$ cat config.mk
export PLATFORM = ihp-sg13g2
export DESIGN_NAME = pipe_stage_elastic
export DESIGN_NICKNAME = d
export VERILOG_FILES = /design/src/rtl/pipe_stage_elastic.sv
export SDC_FILE = /design/constraint.sdc
export NUM_CORES = 1
export LEC_CHECK = 0
export BUFFER_PORTS_ARGS = -buffer_cell sg13g2_buf_2
export CAP_MARGIN = 20
export CORE_MARGIN = 25
export CORE_UTILIZATION = 56
export DETAILED_ROUTE_END_ITERATION = 7
export GPL_ROUTABILITY_DRIVEN = 1
export PLACE_DENSITY_LB_ADDON = 0.05
export SETUP_SLACK_MARGIN = 0.15
export SYNTH_ARGS = -nofsm -noshare
export SYNTH_HDL_FRONTEND = slang
export SYNTH_SLANG_ARGS = --single-unit
$ cat constraint.sdc
create_clock -name clk -period 1.4 [get_ports clk]
set_clock_uncertainty 0.05 [all_clocks]
set_input_delay 0.14 -clock clk [delete_from_list [all_inputs] [get_ports clk]]
set_output_delay 0.14 -clock clk [all_outputs]
set_load 0.05 [all_outputs]
$ cat src/rtl/pipe_stage_elastic.sv
// Elastic pipeline stage register with valid/ready handshake,
// flush-to-NOP, optional 2-entry skid buffer and stall counter.
module pipe_stage_elastic #(
  parameter int                DATA_W    = 96,
  parameter bit                SKID      = 1'b1,
  parameter logic [DATA_W-1:0] NOP_VALUE = {DATA_W{1'b0}},
  parameter int                CNT_W     = 16
) (
  input  logic              clk,
  input  logic              rst,
  input  logic              flush,
  input  logic              in_valid,
  input  logic [DATA_W-1:0] in_data,
  output logic              in_ready,
  output logic              out_valid,
  output logic [DATA_W-1:0] out_data,
  input  logic              out_ready,
  output logic [1:0]        occupancy,
  output logic [CNT_W-1:0]  stall_cycles
);

  localparam logic [1:0] EMPTY = 2'd0;
  localparam logic [1:0] ONE   = 2'd1;
  localparam logic [1:0] FULL  = 2'd2;

  logic [1:0]        occ_q;
  logic [1:0]        occ_n;
  logic [DATA_W-1:0] data_q;
  logic [DATA_W-1:0] data_n;
  logic [DATA_W-1:0] skid_q;
  logic [DATA_W-1:0] skid_n;
  logic              rdy_q;
  logic [CNT_W-1:0]  stall_q;
  logic              accept;
  logic              xfer;

  assign out_valid    = (occ_q != EMPTY);
  assign out_data     = data_q;
  assign occupancy    = occ_q;
  assign stall_cycles = stall_q;

  // Skid mode: ready comes from a flop, never from out_ready.
  assign in_ready = SKID ? rdy_q
                         : (~out_valid | out_ready);

  assign accept = in_valid & in_ready & ~flush;
  assign xfer   = out_valid & out_ready;

  // Next-state decode of occupancy, head and skid entries.
  always_comb begin
    occ_n  = occ_q;
    data_n = data_q;
    skid_n = skid_q;
    if (flush) begin
      occ_n  = EMPTY;
      data_n = NOP_VALUE;
    end else begin
      unique case (1'b1)
        (occ_q == EMPTY): begin
          if (accept) begin
            occ_n  = ONE;
            data_n = in_data;
          end
        end
        (occ_q == ONE): begin
          if (accept && xfer) begin
            data_n = in_data;
          end else if (accept) begin
            if (SKID) begin
              occ_n  = FULL;
              skid_n = in_data;
            end
          end else if (xfer) begin
            occ_n  = EMPTY;
            data_n = NOP_VALUE;
          end
        end
        (occ_q == FULL): begin
          if (xfer) begin
            occ_n  = ONE;
            data_n = skid_q;
          end
        end
        default: begin
          occ_n  = EMPTY;
          data_n = NOP_VALUE;
        end
      endcase
    end
  end

  // Stage state updates on the falling edge.
  always_ff @(negedge clk) begin
    if (rst) begin
      occ_q  <= EMPTY;
      data_q <= NOP_VALUE;
      skid_q <= NOP_VALUE;
      rdy_q  <= 1'b1;
    end else begin
      occ_q  <= occ_n;
      data_q <= data_n;
      skid_q <= skid_n;
      rdy_q  <= (occ_n != FULL);
    end
  end

  // Saturating count of edges where downstream holds us off.
  always_ff @(negedge clk) begin
    if (rst) begin
      stall_q <= '0;
    end else if (out_valid && !out_ready
                 && stall_q != {CNT_W{1'b1}}) begin
      stall_q <= stall_q + 1'b1;
    end
  end

endmodule

==> flow_metrics.py, run 1 <==
metrics = {
    "logic_synthesis": {
        "ys_seq_area_share_pct": 54.0,
        "syn-instance-count": 1102,
        "synthesis.area_um2": 19100,
        "synth.distinct_cells": 28,
        "avgSynthCellArea_um2": 17.4,
        "ys_ff_latch": 211,
        "yosys_warnings": 1,
    },
    "cts": {
        "ctsLongestPathBuffers": 3,
        "cts_buffers": 32,
        "holdBufCountCts": 0,
        "numClockSinks": 211,
        "h-tree-depth": 2,
        "cts-root-buf": "buf_8",
    },
    "placement": {
        "place_congestion": 0.542,
        "dp.cells": 1664,
        "hpwl_um": 35100,
        "port_buffers": 216,
    },
    "floorplanning": {
        "io_pins": 217,
        "die_h_um": 235,
        "start_util_pct": 57.2,
        "fp.dieW_um": 235,
        "rows": 48,
    },
    "sta": {
        "worst_endpoint_kind": "register data pin",
        "worst_endpoint": "out_data[61]$_SDFFE_NP0P_/D",
    },
    "global_route": {
        "antenna_found_initial": 0,
        "grt_max_degree": 9,
    },
    "run_status": {
        "stop_stage": "global routing (5_1_grt)",
        "stop_error": "[ERROR DPL-0033] detailed placement checks failed during check placement.",
        "status": "stopped before the end",
    },
}
==> metrics by stage <==
step                setup slack (ns)  hold slack [ns]  area [um2]  util (%)
CTS                           -0.293            0.243       31300      93.5
detailed placement            -0.808            0.235       24800      74.3
global placement              -0.565            0.231       24800      74.2
floorplan                     -0.296            0.225       21200         -
==> Yosys cell counts <==
| library cell | count | area (um2) |
|---|---|---|
| dfrbpq_1 | 211 | 10300 |
| a21oi_1 | 203 | 1840 |
| nand2_1 | 197 | 1430 |
| o21ai_1 | 104 | 943 |
| a22oi_1 | 98 | 1060 |
| mux2_1 | 98 | 1780 |
| buf_1 | 54 | 392 |
| buf_2 | 45 | 408 |
| inv_1 | 17 | 92.5 |
| nor2_1 | 12 | 87.1 |
| nor3_1 | 11 | 99.8 |
| nand3_1 | 8 | 72.6 |
| nor4_1 | 8 | 87.1 |
| buf_8 | 6 | 142 |
| buf_4 | 5 | 72.6 |
| a221oi_1 | 4 | 58.1 |
| nor2b_1 | 4 | 36.3 |
| or2_1 | 3 | 27.2 |
| and2_1 | 2 | 18.1 |
| nand3b_1 | 2 | 25.4 |
| nand4_1 | 2 | 21.8 |
| nor3_2 | 2 | 32.7 |
| nand2_2 | 1 | 10.9 |
| nand2b_1 | 1 | 9.07 |
| or3_1 | 1 | 12.7 |
| tiehi | 1 | 7.26 |
| xnor2_1 | 1 | 14.5 |
| xor2_1 | 1 | 14.5 |
==> kinds of logic after synthesis <==
group                     after synthesis  synth area share (%)
AOI/OAI and AO/OA                     409                  20.4
and+or+nand+nor                       254                  10.3
DFF                                   211                  54.0
muxes                                  98                  9.29
other                                   1                0.0379
xor gates and xnor gates                2                 0.152
buffers and inverters                 127                  5.78
==> repair_timing <==
action | 4_1_cts
setup buffers | 115
pin swaps | 63
setup endpoints to repair | 324
gates resized for setup | 478
==> inputs of run 2 (changes only) <==
Settings changed: CORE_UTILIZATION 56 to 40, PLACE_DENSITY_LB_ADDON 0.05 to 0.15, SETUP_SLACK_MARGIN 0.15 to not set.
==> flow_metrics.py, run 2 <==
metrics = {
    "run_status": {
        "status": "finished, violations left",
        "violations": "setup timing",
    },
    "critical_path": {
        "crit_chain": "buf_8 > nand3b_1 > buf_1 > nor3_2 > buf_2 > buf_8 > buf_16 > buf_16 > a22oi_1 > a21oi_2",
        "critPathMaxStageDelay_ns": 0.16,
        "crit_path_start_kind": "primary input",
        "reg2reg_slack_ns": -0.17,
        "worst_ep_arrival_time_ns": 1.14,
        "critPathLaunch": "flush",
        "r2r_end": "out_data[49]",
        "crit_type": "primary input to flop",
        "reg2regPathDepth": 8,
        "path_max_fanout": 7,
        "r2r_start": "occupancy[1]",
        "cp.required_ns": 0.86,
        "slowest_stage": "nand3b_1",
        "cp-end-kind": "flop",
        "crit_path_end": "out_data[49]",
    },
    "route": {
        "final_antenna_net_count": 0,
        "drt-metal2-wl_um": 31700,
        "metal4_length_um": 1010,
        "drt-pass1-iter-count": 5,
        "drt_iter0_drc": 575,
        "wl_metal3_um": 21600,
        "vias": 11100,
        "wire_per_inst_um": 25.8,
        "wirelength_um": 54300,
        "avgViaCountPerCell": 5.27,
        "drcViolationCount": 0,
        "routed.top_layer": "Metal4",
    },
    "cts": {
        "cts-root-buf": "buf_8",
        "cts_tree": "built",
        "cts_buffers": 32,
        "numClockSinks": 211,
        "h-tree-depth": 2,
        "insertion_delay_ns": 0.34,
        "holdBufCountCts": 0,
        "path_clk_slew_ns": 0.03,
        "ctsLongestPathBuffers": 3,
    },
    "global_route": {
        "antenna_found_initial": 0,
        "overflow": 0,
        "grt_pass1_vias": 11400,
        "grt_use_total_pct": 9.29,
        "grt_max_degree": 9,
        "grt_pass1_wl_um": 79700,
    },
    "pwr": {
        "powerDensity_nw_per_um2": 488,
        "p_int_mw": 13.2,
        "total_leakage_power_nw": 1160,
        "clkPwrFrac_pct": 38.2,
        "p_seq_share_pct": 50.1,
        "power_switching_mw": 3.74,
        "p_total_mw": 16.9,
        "combinationalPowerShare_pct": 11.7,
        "ir_drop_mv": 11.0,
        "switching_share_pct": 22.1,
    },
    "cells_and_area": {
        "utilization_pct": 73.8,
        "fill_cells": 1976,
        "final_cell_mix": "266 x buf_1, 225 x inv_1, 211 x tiehi",
        "area_growth_pct": 81.1,
        "drive_gt1_share_pct": 39.6,
        "diodes": 0,
        "final_common_cell": "buf_1",
        "nNetsFinal": 2208,
    },
    "placement": {
        "port_buffers": 216,
        "place_congestion": 0.532,
        "hpwl_um": 35800,
    },
    "floorplanning": {
        "taps": 0,
        "die_h_um": 269,
        "rows": 57,
        "io_pins": 217,
        "coreArea_um2": 47000,
        "start_util_pct": 40.8,
        "die_area_um2": 72200,
        "fp.dieW_um": 269,
    },
    "logic_synthesis": {
        "syn-instance-count": 1102,
        "synth.area.top_cells": "dfrbpq_1 54%, a21oi_1 9.6%, mux2_1 9.3%",
        "ys_seq_area_share_pct": 54.0,
        "synth.distinct_cells": 28,
        "avgSynthCellArea_um2": 17.4,
        "ys_ff_latch": 211,
        "yosys-top-cells-count": "211 x dfrbpq_1, 203 x a21oi_1, 197 x nand2_1",
        "dominantRegCellSynth": "dfrbpq_1",
        "synth_most_common_cell": "dfrbpq_1",
        "synth_top_area_share_pct": 54.0,
        "synth_top_area_cell": "dfrbpq_1",
        "synthesis.area_um2": 19100,
        "yosys_warnings": 1,
    },
    "sta": {
        "final-setup-viol-count": 308,
        "fin_ws_ns": -0.283,
        "tightest_slew_ns": 0.270,
        "hold_slack_ns": 0.243,
        "slew_viol_final": 0,
        "hold_violations": 0,
        "slew_headroom_pct": 89.2,
        "rsz0062_at_grt": "true",
        "drv_fanout": 0,
    },
    "worst_hold_path": {
        "hp-class": "flop to flop",
    },
    "run": {
        "drv_cap": 0,
    },
}
-- run 2: cells by family after synthesis --
family | Yosys count | share of synthesized area, %
buffers and inverters | 127 | 5.78
other | 1 | 0.0379
muxes | 98 | 9.29
and+or+nand+nor | 254 | 10.3
DFF | 211 | 54.0
xor gates and xnor gates | 2 | 0.152
AOI/OAI and AO/OA | 409 | 20.4
-- run 2: area by class of cell --
cell class / instances / area [um2] / area share [%]
clock buffers: 34 / 1430 / 4.14
clock inverters: 211 / 1150 / 3.31
inverters: 16 / 94.3 / 0.272
multi-input cells: 763 / 8990 / 25.9
flip-flops and latches: 211 / 10500 / 30.4
tie cells: 211 / 1530 / 4.42
repair buffers: 661 / 10900 / 31.5
-- run 2: repair_timing --
action,4_1_cts,5_1_grt
gates resized for setup,685,172
setup buffers,111,61
setup endpoints to repair,318,312
pin swaps,176,132
-- run 2: critical path, delay by kind of cell --
family	cells	cell delay (ns)
AO/OA/AOI/OAI	2	0.20
AND/OR/NAND/NOR	2	0.28
buffers and inverters	6	0.52
-- run 2: metal layers --
| metal | vias to the layer above | global-route usage, % |
|---|---|---|
| Metal2 | 5001 | 24.7 |
| Metal5 | - | 0 |
| Metal1 | 5898 | - |
| Metal3 | 195 | 13.6 |
| Metal4 | 0 | 0.0178 |
-- run 2: through the flow --
stage	cell area, um2	std cells	setup WS (ns)	setup TNS, ns
2_1_floorplan	21200	1312	-0.296	-54.50
3_3_place_gp	24900	1696	-0.635	-114.15
3_5_place_dp	24900	1698	-0.760	-115.99
4_1_cts	33100	2052	-0.289	-49.70
5_1_grt	34700	2107	-0.328	-60.74
6_report	34700	2107	-0.283	-51.33
-- run 2: worst min-delay path by stage --
stage          startpoint         end  slack, ns  cells past startpoint
5_1_grt        skid_q[57]  skid_q[57]       0.25                      2
4_1_cts         skid_q[6]   skid_q[6]       0.24                      2
6_report        skid_q[6]   skid_q[6]       0.24                      2
3_5_place_dp   skid_q[56]  skid_q[56]       0.24                      2
3_3_place_gp   skid_q[23]  skid_q[23]       0.23                      2
2_1_floorplan  skid_q[10]  skid_q[10]       0.23                      2
-- run 2: power by group through the flow --
stage,Sequential (mW),Clock (mW),Combinational [mW]
after floorplan,8.66,0.646,0.522
after global placement,8.47,0.646,1.27
after detailed placement,8.47,0.646,1.27
after CTS,8.47,6.38,1.80
after global routing,8.47,7.01,2.09
final,8.48,6.47,1.97
No activity file was read; power rests on OpenSTA's default activity.
==> inputs of run 3 (changes only) <==
--- a/config.mk
+++ b/config.mk
@@ -13,4 +13,5 @@
 export GPL_ROUTABILITY_DRIVEN = 1
 export PLACE_DENSITY_LB_ADDON = 0.15
+export SETUP_SLACK_MARGIN = 0.2
 export SYNTH_ARGS = -nofsm -noshare
 export SYNTH_HDL_FRONTEND = slang
==> constraint.sdc (replaced) <==
create_clock -name clk -period 1.4 [get_ports clk]
set_clock_uncertainty 0.05 [all_clocks]
set_input_delay 0.28 -clock clk [delete_from_list [all_inputs] [get_ports clk]]
set_output_delay 0.28 -clock clk [all_outputs]
set_load 0.05 [all_outputs]
==> flow_metrics.py, run 3 (synthesis gave the netlist of run 2 again) <==
metrics = {
    "global_route": {
        "grt_pass1_vias": 11600,
        "grt_use_metal3_pct": 13.6,
        "grt_pass1_wl_um": 81900,
        "use_metal2_pct": 25.7,
        "overflow": 0,
        "antenna_found_initial": 0,
        "grt.busiest_layer": "Metal2",
        "grt_max_degree": 9,
        "grt_use_total_pct": 9.52,
        "use_metal4_pct": 0,
    },
    "cts": {
        "cts_buffers": 32,
        "numClockSinks": 211,
        "path_clk_slew_ns": 0.03,
        "h-tree-depth": 2,
        "holdBufCountCts": 0,
        "ctsLongestPathBuffers": 3,
        "cts_tree": "built",
        "cts-root-buf": "buf_8",
        "insertion_delay_ns": 0.34,
    },
    "pwr": {
        "powerDensity_nw_per_um2": 481,
        "total_leakage_power_nw": 1150,
        "ir_drop_mv": 8.53,
    },
    "sta": {
        "drv_fanout": 0,
        "hold_slack_ns": 0.239,
        "hold_violations": 0,
        "slew_viol_final": 0,
        "tns_ns": -91.48,
        "rsz0062_at_grt": "true",
        "slew_headroom_pct": 88.9,
        "tightest_slew_ns": 0.279,
        "final-setup-viol-count": 325,
        "fin_ws_ns": -0.411,
    },
    "placement": {
        "port_buffers": 216,
        "place_congestion": 0.533,
        "place_ws_ns": -0.985,
        "hpwl_um": 37600,
        "dp.cells": 1754,
    },
    "route": {
        "drt_iter0_drc": 604,
        "wirelength_um": 55000,
        "wire_per_inst_um": 25.6,
        "vias": 11200,
        "avgViaCountPerCell": 5.22,
        "drcViolationCount": 0,
        "drt-pass1-iter-count": 4,
        "final_antenna_net_count": 0,
    },
    "floorplanning": {
        "io_pins": 217,
        "coreArea_um2": 47000,
        "start_util_pct": 40.8,
        "die_h_um": 269,
        "die_area_um2": 72200,
        "rows": 57,
        "fp.dieW_um": 269,
        "taps": 0,
    },
    "run": {
        "drv_cap": 0,
    },
    "cells_and_area": {
        "regArea_um2": 10500,
        "final_common_cell": "buf_1",
        "final_cell_mix": "300 x buf_1, 225 x inv_1, 211 x tiehi",
        "fill_cells": 1869,
        "multi_input_area_um2": 8820,
        "utilization_pct": 75.1,
        "area_growth_pct": 84.4,
        "drive_gt1_share_pct": 37.1,
        "nNetsFinal": 2249,
        "diodes": 0,
        "fin_cells": 2148,
    },
    "run_status": {
        "violations": "setup timing",
        "status": "finished, violations left",
    },
    "critical_path": {
        "cp.required_ns": 0.85,
        "path_max_fanout": 8,
        "cp-end-kind": "flop",
        "crit_type": "primary input to flop",
        "critPathLaunch": "flush",
        "crit_path_start_kind": "primary input",
        "worst_ep_arrival_time_ns": 1.26,
        "r2r_end": "out_data[34]",
        "r2r_start": "occupancy[1]",
        "reg2reg_slack_ns": -0.05,
        "reg2regPathDepth": 6,
    },
    "worst_hold_path": {
        "min_from": "skid_q[33]",
        "worstHoldEndpoint": "skid_q[33]",
        "hold_depth": 2,
        "hp-class": "flop to flop",
    },
}
[run 3: how the worst max path moves through the flow]
stage,endpoint,slack [ns],cells after the start
2_1_floorplan,skid_q[11],-0.43,8
5_1_grt,out_data[70],-0.49,11
4_1_cts,out_valid,-0.42,3
6_report,out_data[70],-0.41,11
3_5_place_dp,out_data[67],-0.98,11
3_3_place_gp,out_data[67],-0.69,9
[run 3: worst max-delay path, cell delays in order]
cell      delay, ns
buf_16         0.06
nand3b_1       0.09
buf_4          0.11
a22oi_1        0.14
buf_8          0.13
buf_16         0.08
buf_16         0.06
buf_16         0.06
buf_16         0.07
o21ai_1        0.08
a21oi_1        0.10
[run 3: power by group]
part           total [mW]  internal (mW)  switching, mW
clock network        6.45           3.73           2.72
registers            8.48           8.40         0.0748
logic                2.04           1.10          0.933
[run 3: metrics by stage]
stage | cell area (um2) | power [mW]
2_1_floorplan | 21400 | 9.89
6_report | 35300 | 17.0
5_1_grt | 35300 | 17.6
3_5_place_dp | 25800 | 10.5
3_3_place_gp | 25800 | 10.5
4_1_cts | 33800 | 16.7
[run 3: per-layer routing]
layer | up-vias | wire length (um) | share of wire, %
Metal1 | 5988 | - | -
Metal2 | 4990 | 32400 | 59
Metal3 | 224 | 21300 | 39
Metal4 | 2 | 1250 | 2.3
Metal5 | - | 10 | 0.018
[run 3: layout make-up]
type | instances | share of cell area, %
tie | 211 | 4.34
sequential | 211 | 29.9
clock buffer | 34 | 4.06
timing repair buffer | 702 | 33.2
multi-input combinational | 763 | 25.0
clock inverter | 211 | 3.26
inverter | 16 | 0.288
[run 3: repair_timing]
action / 4_1_cts / 5_1_grt
endpoints found under the hold margin: 0 / 0
pin swaps: 110 / 77
setup endpoints to repair: 327 / 327
setup buffers: 102 / 48
resized for setup: 531 / 156
==> inputs of run 4 (changes only) <==
Settings changed: CORE_UTILIZATION 40 to 55, MAX_ROUTING_LAYER set to Metal4, SKIP_CTS_REPAIR_TIMING set to 1.
==> flow_metrics.py, run 4 (synthesis gave the netlist of run 2 again) <==
metrics = {
    "global_route": {
        "overflow": 0,
        "antenna_found_initial": 0,
        "grt_max_degree": 9,
        "grt_pass1_vias": 10900,
        "grt_pass1_wl_um": 75400,
        "grt_use_total_pct": 15.8,
    },
    "floorplanning": {
        "coreArea_um2": 33700,
        "fp.dieW_um": 237,
        "io_pins": 217,
        "taps": 0,
        "rows": 48,
        "start_util_pct": 56.8,
        "die_h_um": 237,
        "die_area_um2": 56000,
    },
    "cells_and_area": {
        "final_common_cell": "buf_2",
        "diodes": 0,
        "nNetsFinal": 2116,
        "finalInstanceArea_um2": 30900,
        "drive_gt1_share_pct": 35.8,
        "utilization_pct": 91.5,
        "fin_cells": 2015,
        "final_cell_mix": "242 x buf_2, 225 x inv_1, 211 x tiehi",
        "area_growth_pct": 61.2,
    },
    "critical_path": {
        "crit_top_cell": "buf_16",
        "critPathMaxStageDelay_ns": 0.14,
        "crit_path_start_kind": "primary input",
        "slowest_stage": "a21oi_1",
        "cp-end-kind": "flop",
        "path_max_fanout": 8,
        "worst_ep_arrival_time_ns": 1.38,
        "crit_chain": "buf_16 > nand3b_1 > buf_4 > buf_1 > nor3_2 > buf_2 > buf_8 > buf_16 > buf_16 > a22oi_1 > a21oi_1",
        "crit_type": "primary input to flop",
        "cp.required_ns": 0.83,
    },
    "cts": {
        "insertion_delay_ns": 0.37,
        "cts-root-buf": "buf_8",
        "ctsLongestPathBuffers": 3,
        "h-tree-depth": 2,
        "cts_buffers": 32,
        "path_clk_slew_ns": 0.03,
        "numClockSinks": 211,
        "cts_tree": "built",
    },
    "sta": {
        "hold_violations": 0,
        "tns_ns": -118.00,
        "slew_headroom_pct": 88.1,
        "drv_fanout": 0,
        "slew_viol_final": 0,
        "rsz0062_at_grt": "true",
        "fin_ws_ns": -0.546,
        "tightest_slew_ns": 0.299,
        "final-setup-viol-count": 327,
    },
    "route": {
        "wirelength_um": 65000,
        "drcViolationCount": 0,
        "drt-pass1-iter-count": 5,
        "final_antenna_net_count": 0,
        "vias": 12700,
        "drt_iter0_drc": 1186,
        "wire_per_inst_um": 32.2,
        "avgViaCountPerCell": 6.29,
    },
    "run_status": {
        "violations": "setup timing",
        "status": "finished, violations left",
    },
    "pwr": {
        "powerDensity_nw_per_um2": 548,
        "ir_drop_mv": 9.65,
        "total_leakage_power_nw": 534,
        "p_total_mw": 16.9,
    },
    "placement": {
        "dp.cells": 1741,
        "place_area_um2": 25400,
        "port_buffers": 216,
        "place_congestion": 0.689,
        "hpwl_um": 36900,
    },
    "worst_hold_path": {
        "hp-class": "flop to flop",
    },
    "run": {
        "drv_cap": 0,
    },
}
-- run 4: area by class of cell --
cell class / instances / area (um2)
tie cells: 211 / 1530
clock inverters: 211 / 1150
clock buffers: 34 / 1430
fillers: 799 / 2850
repair buffers: 569 / 7480
flip-flops and latches: 211 / 10500
multi-input cells: 763 / 8610
inverters: 16 / 102
-- run 4: worst max-delay path, delay by kind of cell --
kind	cells	cell delay [ns]
AOI/OAI and AO/OA	2	0.24
buffers and inverters	7	0.63
and+or+nand+nor	2	0.23
-- run 4: through the flow --
stage               hold slack [ns]  setup WS, ns
global route                  0.256        -0.580
finish                        0.243        -0.546
floorplan                     0.224        -0.429
global placement              0.233        -0.687
CTS                           0.244        -0.553
detailed placement            0.238        -0.867
-- run 4: power breakdown --
group          switching, mW  internal [mW]  total, mW
combinational          0.928          0.691       1.62
clock                   3.10           3.74       6.84
sequential            0.0682           8.39       8.46
-- run 4: worst paths after layout --
path                            slack (ns)    startpoint            to  cells after the start
worst max-delay path                 -0.55         flush  out_data[24]                     11
worst min-delay path                  0.24    skid_q[54]    skid_q[54]                      2
worst max register to register       -0.30  occupancy[0]  out_data[24]                     11
worst min register to register        0.24    skid_q[54]    skid_q[54]                      2
-- run 4: per-layer routing --
layer	up-vias	part of all wire [%]	wire [um]	global-route usage [%]
Metal1	5726	-	-	-
Metal2	5926	51	32900	30.7
Metal3	1018	37	23900	16.2
Metal4	0	13	8160	0.401
Metal5	-	0	0	-
